[config.mk]
export PLATFORM = asap7
export DESIGN_NAME = recv_ins
export DESIGN_NICKNAME = d
export VERILOG_FILES = /design/src/rtl/ins_pkg.sv /design/src/rtl/ins_frame_check.sv /design/src/rtl/recv_ins.sv
export SDC_FILE = /design/constraint.sdc
export NUM_CORES = 1
export LEC_CHECK = 0
export BUFFER_PORTS_ARGS = -buffer_cell BUFx2_ASAP7_75t_R
export CAP_MARGIN = 20
export CORE_MARGIN = 1.5
export CORE_UTILIZATION = 45
export CORNER = TC
export DETAILED_ROUTE_END_ITERATION = 6
export GPL_TIMING_DRIVEN = 0
export PLACE_DENSITY = 0.75
export SLEW_MARGIN = 20
export SYNTH_ARGS = -nofsm -noshare
export SYNTH_HDL_FRONTEND = slang
export SYNTH_SLANG_ARGS = --single-unit
[constraint.sdc]
# times in ps, capacitances in fF
create_clock -name clkins -period 237 [get_ports clkins]
set_input_delay 23.7 -clock clkins [delete_from_list [all_inputs] [get_ports clkins]]
set_output_delay 23.7 -clock clkins [all_outputs]
set_load 2 [all_outputs]
[src/rtl/ins_pkg.sv]
// Shared constants for the 12-bit instruction frame used by the send and receive blocks.
package ins_pkg;

  localparam int FRAME_W   = 12;
  localparam int INS_W     = 4;
  localparam int BIT_W     = $clog2(FRAME_W);
  localparam int START_BIT = 0;
  localparam int INS_LSB   = 2;
  localparam int INS_MSB   = 5;

  // Bits covered by FIX_MASK must equal FIX_VAL; the instruction field is excluded
  localparam logic [FRAME_W-1:0] FIX_MASK = 12'hFC3;
  localparam logic [FRAME_W-1:0] FIX_VAL  = 12'hC03;

  localparam logic [1:0] ERR_NONE = 2'b00;
  localparam logic [1:0] ERR_FMT  = 2'b01;
  localparam logic [1:0] ERR_TMO  = 2'b10;

  typedef enum logic {
    ST_IDLE,
    ST_SHIFT
  } state_e;

endpackage

[src/rtl/ins_frame_check.sv]
// Combinational frame checker: validates the fixed fields and extracts the instruction.
module ins_frame_check
  import ins_pkg::*;
(
  input  logic [FRAME_W-1:0] frame_i,
  output logic               ok_o,
  output logic [INS_W-1:0]   ins_o
);

  assign ok_o  = ((frame_i & FIX_MASK) == FIX_VAL);
  assign ins_o = frame_i[INS_MSB:INS_LSB];

endmodule

[src/rtl/recv_ins.sv]
// Serial instruction-frame receiver: assembles a 12-bit frame LSB first, checks it,
// and reports the instruction or an error with single-cycle pulses.
module recv_ins
  import ins_pkg::*;
#(
  parameter logic [3:0]  MY_ADDR = 4'b0010,
  parameter int unsigned TIMEOUT = 64
) (
  input  logic             clkins,
  input  logic             rstins,
  input  logic             bittick,
  input  logic             sdains,
  input  logic [3:0]       addins,
  output logic [INS_W-1:0] insout,
  output logic             insvalid,
  output logic             inserr,
  output logic [1:0]       errcode,
  output logic             busy
);

  localparam int GAP_W = $clog2(TIMEOUT);
  localparam logic [BIT_W-1:0] LAST_BIT = BIT_W'(FRAME_W - 1);
  localparam logic [GAP_W-1:0] GAP_LAST = GAP_W'(TIMEOUT - 1);

  state_e             state_q, state_d;
  logic [FRAME_W-2:0] shreg_q, shreg_d;
  logic [BIT_W-1:0]   bitcnt_q, bitcnt_d;
  logic [GAP_W-1:0]   gapcnt_q, gapcnt_d;
  logic [INS_W-1:0]   insout_q, insout_d;
  logic               insvalid_q, insvalid_d;
  logic               inserr_q, inserr_d;
  logic [1:0]         errcode_q, errcode_d;

  logic [FRAME_W-1:0] frame_full;
  logic               frame_ok;
  logic [INS_W-1:0]   frame_ins;

  // The last bit is never stored; it is checked straight off the line
  assign frame_full = {sdains, shreg_q};

  ins_frame_check u_check (
    .frame_i (frame_full),
    .ok_o    (frame_ok),
    .ins_o   (frame_ins)
  );

  always_ff @(posedge clkins) begin
    if (rstins) begin
      state_q    <= ST_IDLE;
      shreg_q    <= '0;
      bitcnt_q   <= '0;
      gapcnt_q   <= '0;
      insout_q   <= '0;
      insvalid_q <= 1'b0;
      inserr_q   <= 1'b0;
      errcode_q  <= ERR_NONE;
    end else begin
      state_q    <= state_d;
      shreg_q    <= shreg_d;
      bitcnt_q   <= bitcnt_d;
      gapcnt_q   <= gapcnt_d;
      insout_q   <= insout_d;
      insvalid_q <= insvalid_d;
      inserr_q   <= inserr_d;
      errcode_q  <= errcode_d;
    end
  end

  always_comb begin
    state_d    = state_q;
    shreg_d    = shreg_q;
    bitcnt_d   = bitcnt_q;
    gapcnt_d   = gapcnt_q;
    insout_d   = insout_q;
    insvalid_d = 1'b0;
    inserr_d   = 1'b0;
    errcode_d  = ERR_NONE;

    unique case (state_q)
      ST_IDLE: begin
        if (bittick && sdains && (addins == MY_ADDR)) begin
          state_d            = ST_SHIFT;
          shreg_d            = '0;
          shreg_d[START_BIT] = 1'b1;
          bitcnt_d           = BIT_W'(1);
          gapcnt_d           = '0;
        end
      end

      ST_SHIFT: begin
        // A bit strobe always beats the timeout terminal count
        if (bittick) begin
          gapcnt_d = '0;
          if (bitcnt_q == LAST_BIT) begin
            state_d  = ST_IDLE;
            bitcnt_d = '0;
            if (frame_ok) begin
              insout_d   = frame_ins;
              insvalid_d = 1'b1;
            end else begin
              inserr_d  = 1'b1;
              errcode_d = ERR_FMT;
            end
          end else begin
            shreg_d[bitcnt_q] = sdains;
            bitcnt_d          = bitcnt_q + BIT_W'(1);
          end
        end else if (gapcnt_q == GAP_LAST) begin
          state_d   = ST_IDLE;
          bitcnt_d  = '0;
          gapcnt_d  = '0;
          inserr_d  = 1'b1;
          errcode_d = ERR_TMO;
        end else begin
          gapcnt_d = gapcnt_q + GAP_W'(1);
        end
      end

      default: state_d = ST_IDLE;
    endcase
  end

  assign insout   = insout_q;
  assign insvalid = insvalid_q;
  assign inserr   = inserr_q;
  assign errcode  = errcode_q;
  assign busy     = (state_q == ST_SHIFT);

endmodule
==> qor.csv <==
stage,metric,value,unit
final_layout,Nets,231,
worst_hold_path,min-delay src,rstins,
final_layout,fin util,55.5,%
yosys,largest area contributor in the synthesized netlist,DFFHQNx1,
setup_path,worst flop-to-flop path endpoint,shreg_q[9],
timing,Final Slew Violations,0,
placed_design,PortBufs,16,
final_layout,antenna cell count,0,
cts,CTS Buffer Depth,2,
route,remaining antenna violation count,0,
yosys,Mapped Cells,188,
floorplanning,die height,10.2,um
outcome,violated checks,negative setup slack,
yosys,Post-synth top cells,"30 x DFFHQNx1, 23 x AO21x1, 23 x INVx1",
timing,Worst slew margin,79.6,%
route,Residual DRC,0,
power,static leakage,0.0286,uW
final_layout,Finished Cell Area,27.8,sq um
floorplanning,Initial Utilization,46.3,%
worst_hold_path,Hold Path Depth,3,
yosys,Post-synth ARST share,0,%
route,via count,1756,
placed_design,pre-CTS WS,-8.93,ps
flow_run,MaxCap Viol Count,0,
timing,Hold Fails Final Rpt,0,
route,number of DRC markers in iteration 0,30,
cts,CTS tree,done,
power,Design Power,261,uW
setup_path,CP max stage delay,57,ps
timing,achievable clock frequency,4050,MHz
placed_design,DP Wirelength,325,um
final_layout,fill count,255,
timing,# setup viols final,10,
final_layout,area added between synthesis and finish,20.0,%
floorplanning,Site Rows,26,
cts,Num CTS Buffers,5,
route,wire length on M4,37,um
grt,first-pass GRT wire length,725,um
timing,minimum clock period after layout,247,ps
floorplanning,Die Area,103,sq um
yosys,top-area cell type share of the netlist area,37.8,%
setup_path,Crit-path slowest cell,DFFHQNx1,
yosys,main area contributors after synthesis,"DFFHQNx1 38%, AO21x1 8.7%, NAND2x1 6.8%, AOI21x1 6.5%, OR3x1 4.9%",
setup_path,type of element capturing the critical path,register,
worst_hold_path,Hold WC Path Type,input pin to register,
final_layout,sequential cell area,8.75,sq um
timing,RSZ-0062 raised after global routing,yes,
setup_path,flop-to-flop setup slack,-10,ps
final_layout,area taken by multi-input logic gates,12.5,sq um
final_layout,ratio of cells with drive above 1 in the final layout,33.9,%
grt,vias in the first global route,1567,
grt,grt ovf,0,
setup_path,RR Startpoint,bitcnt_q[0],
yosys,prevailing post-synth register cell,DFFHQNx1,
cts,Clock Latency Late Sink,51,ps
cts,Clock Sinks,30,
timing,clock skew,4.82,ps
cts,CTS root buf,BUFx2,
setup_path,crit path max fanout,5,
power,Peak supply drop,2.13,mV
setup_path,Worst EP required,273,ps
grt,Total GRT Usage,5.64,%
route,wire length on M2,176,um
route,wire length per cell,1.61,um
yosys,Synth Cell Area,23.2,sq um
placed_design,Area after DPL,25.8,sq um
cts,clock slew at reported path FFs,30,ps
setup_path,Worst Setup Start Kind,register,
route,vias per cell,6.36,
yosys,top-count cell post-synth,DFFHQNx1,
timing,worst slew pin tran,65.4,ps
floorplanning,Ports,17,
placed_design,GP Congestion,0.507,
yosys,Syn Area/Cell,0.123,sq um
timing,final worst path period share,104,%
cts,htree depth,2,
setup_path,worst path cell trace,BUFx6f > OR2x6 > OR3x1 > AO22x2 > BUFx6f > AO21x1 > AOI21x1,
yosys,Synth cell types,28,
setup_path,Reg2Reg Depth,7,
timing,final worst slack,-10.2,ps
floorplanning,core area,50.0,sq um
power,PwrDens,9380,nW/um^2
yosys,"Seq/Total Area, Yosys",37.8,%
yosys,Syn Nets,196,
yosys,Yosys reg bits,30,
outcome,status,finished with violations,
route,Pre-antenna DRT Iters,3,
setup_path,CP Class,register to register,
setup_path,most frequent CP cell,BUFx6f,
floorplanning,die width,10.2,um
worst_hold_path,Hold Path End,inserr,
route,Post-Route WL,443,um
route,M3 WL,210,um
setup_path,arrival time worst endpoint,283,ps
grt,largest net degree at the start of global routing,11,
yosys,yosys warns,1,
-- final cells by class --
type,count,share of cell area [%]
multi-input combinational,125,44.9
tap,52,5.46
clock buffer,8,2.57
sequential,30,31.5
inverter,24,3.83
timing repair buffer,28,8.19
buffer,9,3.52
-- where the power goes --
group          leakage (uW)  total [uW]  internal, uW  switching (uW)
combinational        0.0213        15.5          6.33            9.14
sequential          0.00656         149           149           0.292
clock              0.000750        95.7          44.3            51.4
total                0.0286         261           200            60.8
-- through the flow --
step	hold WS [ps]	instances	setup TNS, ps
2_1_floorplan	40.1	188	-0.588
3_3_place_gp	57.9	256	-66.4
3_5_place_dp	58.9	256	-74.9
4_1_cts	4.41	271	-54.0
5_1_grt	2.53	276	-110
6_report	4.60	276	-71.5
-- layout by cell type, fill, tap and decap left out, types with 2 or more instances in the layout --
cell	instances
AND2x2	10
AND3x1	5
AND4x1	3
AND5x1	3
AO21x1	23
AO22x1	2
AOI21x1	13
BUFx2	24
BUFx3	13
BUFx4f	3
BUFx6f	5
DFFHQNx1	30
INVx1	23
NAND2x1	18
NOR2x1	4
OA211x2	4
OA21x2	7
OAI21x1	3
OR2x2	5
OR3x1	13
OR4x1	3
OR5x1	2
-- logic make-up (layout without fill, tap and decap cells) --
logic type                count (synthesis)  in the layout  synth area share, %
and+or+nand+nor                          68             68                 27.1
AOI/OAI and AO/OA                        56             56                 25.9
buffers and inverters                    33             69                 8.56
DFF                                      30             30                 37.8
xor gates and xnor gates                  1              1                0.693
-- timing repair --
action | in CTS | in global routing
resized for setup | 2 | 2
hold buffers | 0 | 0
cloned | 1 | 0
setup buffers | 6 | 5
pin swaps | 13 | 5
endpoints found under the setup margin | 14 | 15
-- worst max-delay path, delay by kind of cell (launching register included) --
kind,cells,cell delay [ps]
AOI/OAI and AO/OA,3,70
buffers and inverters,2,45
DFF,1,57
and+or+nand+nor,2,58
-- sequential cells by signal, indices dropped and copies added, names as in the netlist --
signal and count:
shreg_q 11, gapcnt_q 6, bitcnt_q 4, insout 4, errcode 2, busy 1, inserr 1, insvalid 1
-- worst max-delay path by stage --
stage / start / to / slack (ps) / cells past startpoint
after floorplan: bitcnt_q[1] / shreg_q[10] / -0.1 / 7
after global placement: bitcnt_q[0] / shreg_q[3] / -8 / 7
after detailed placement: bitcnt_q[1] / shreg_q[6] / -9 / 7
after CTS: bitcnt_q[0] / shreg_q[6] / -8 / 7
after global routing: bitcnt_q[0] / shreg_q[5] / -14 / 7
final: bitcnt_q[0] / shreg_q[9] / -10 / 7
-- layer usage --
metal	global-route usage (%)	share of wire (%)
M4	2.16	8.4
M3	10.4	47
M2	12.5	40
M5	2.57	4.1
M7	0	0
M6	0	0
No activity file was read; power rests on OpenSTA's default activity.
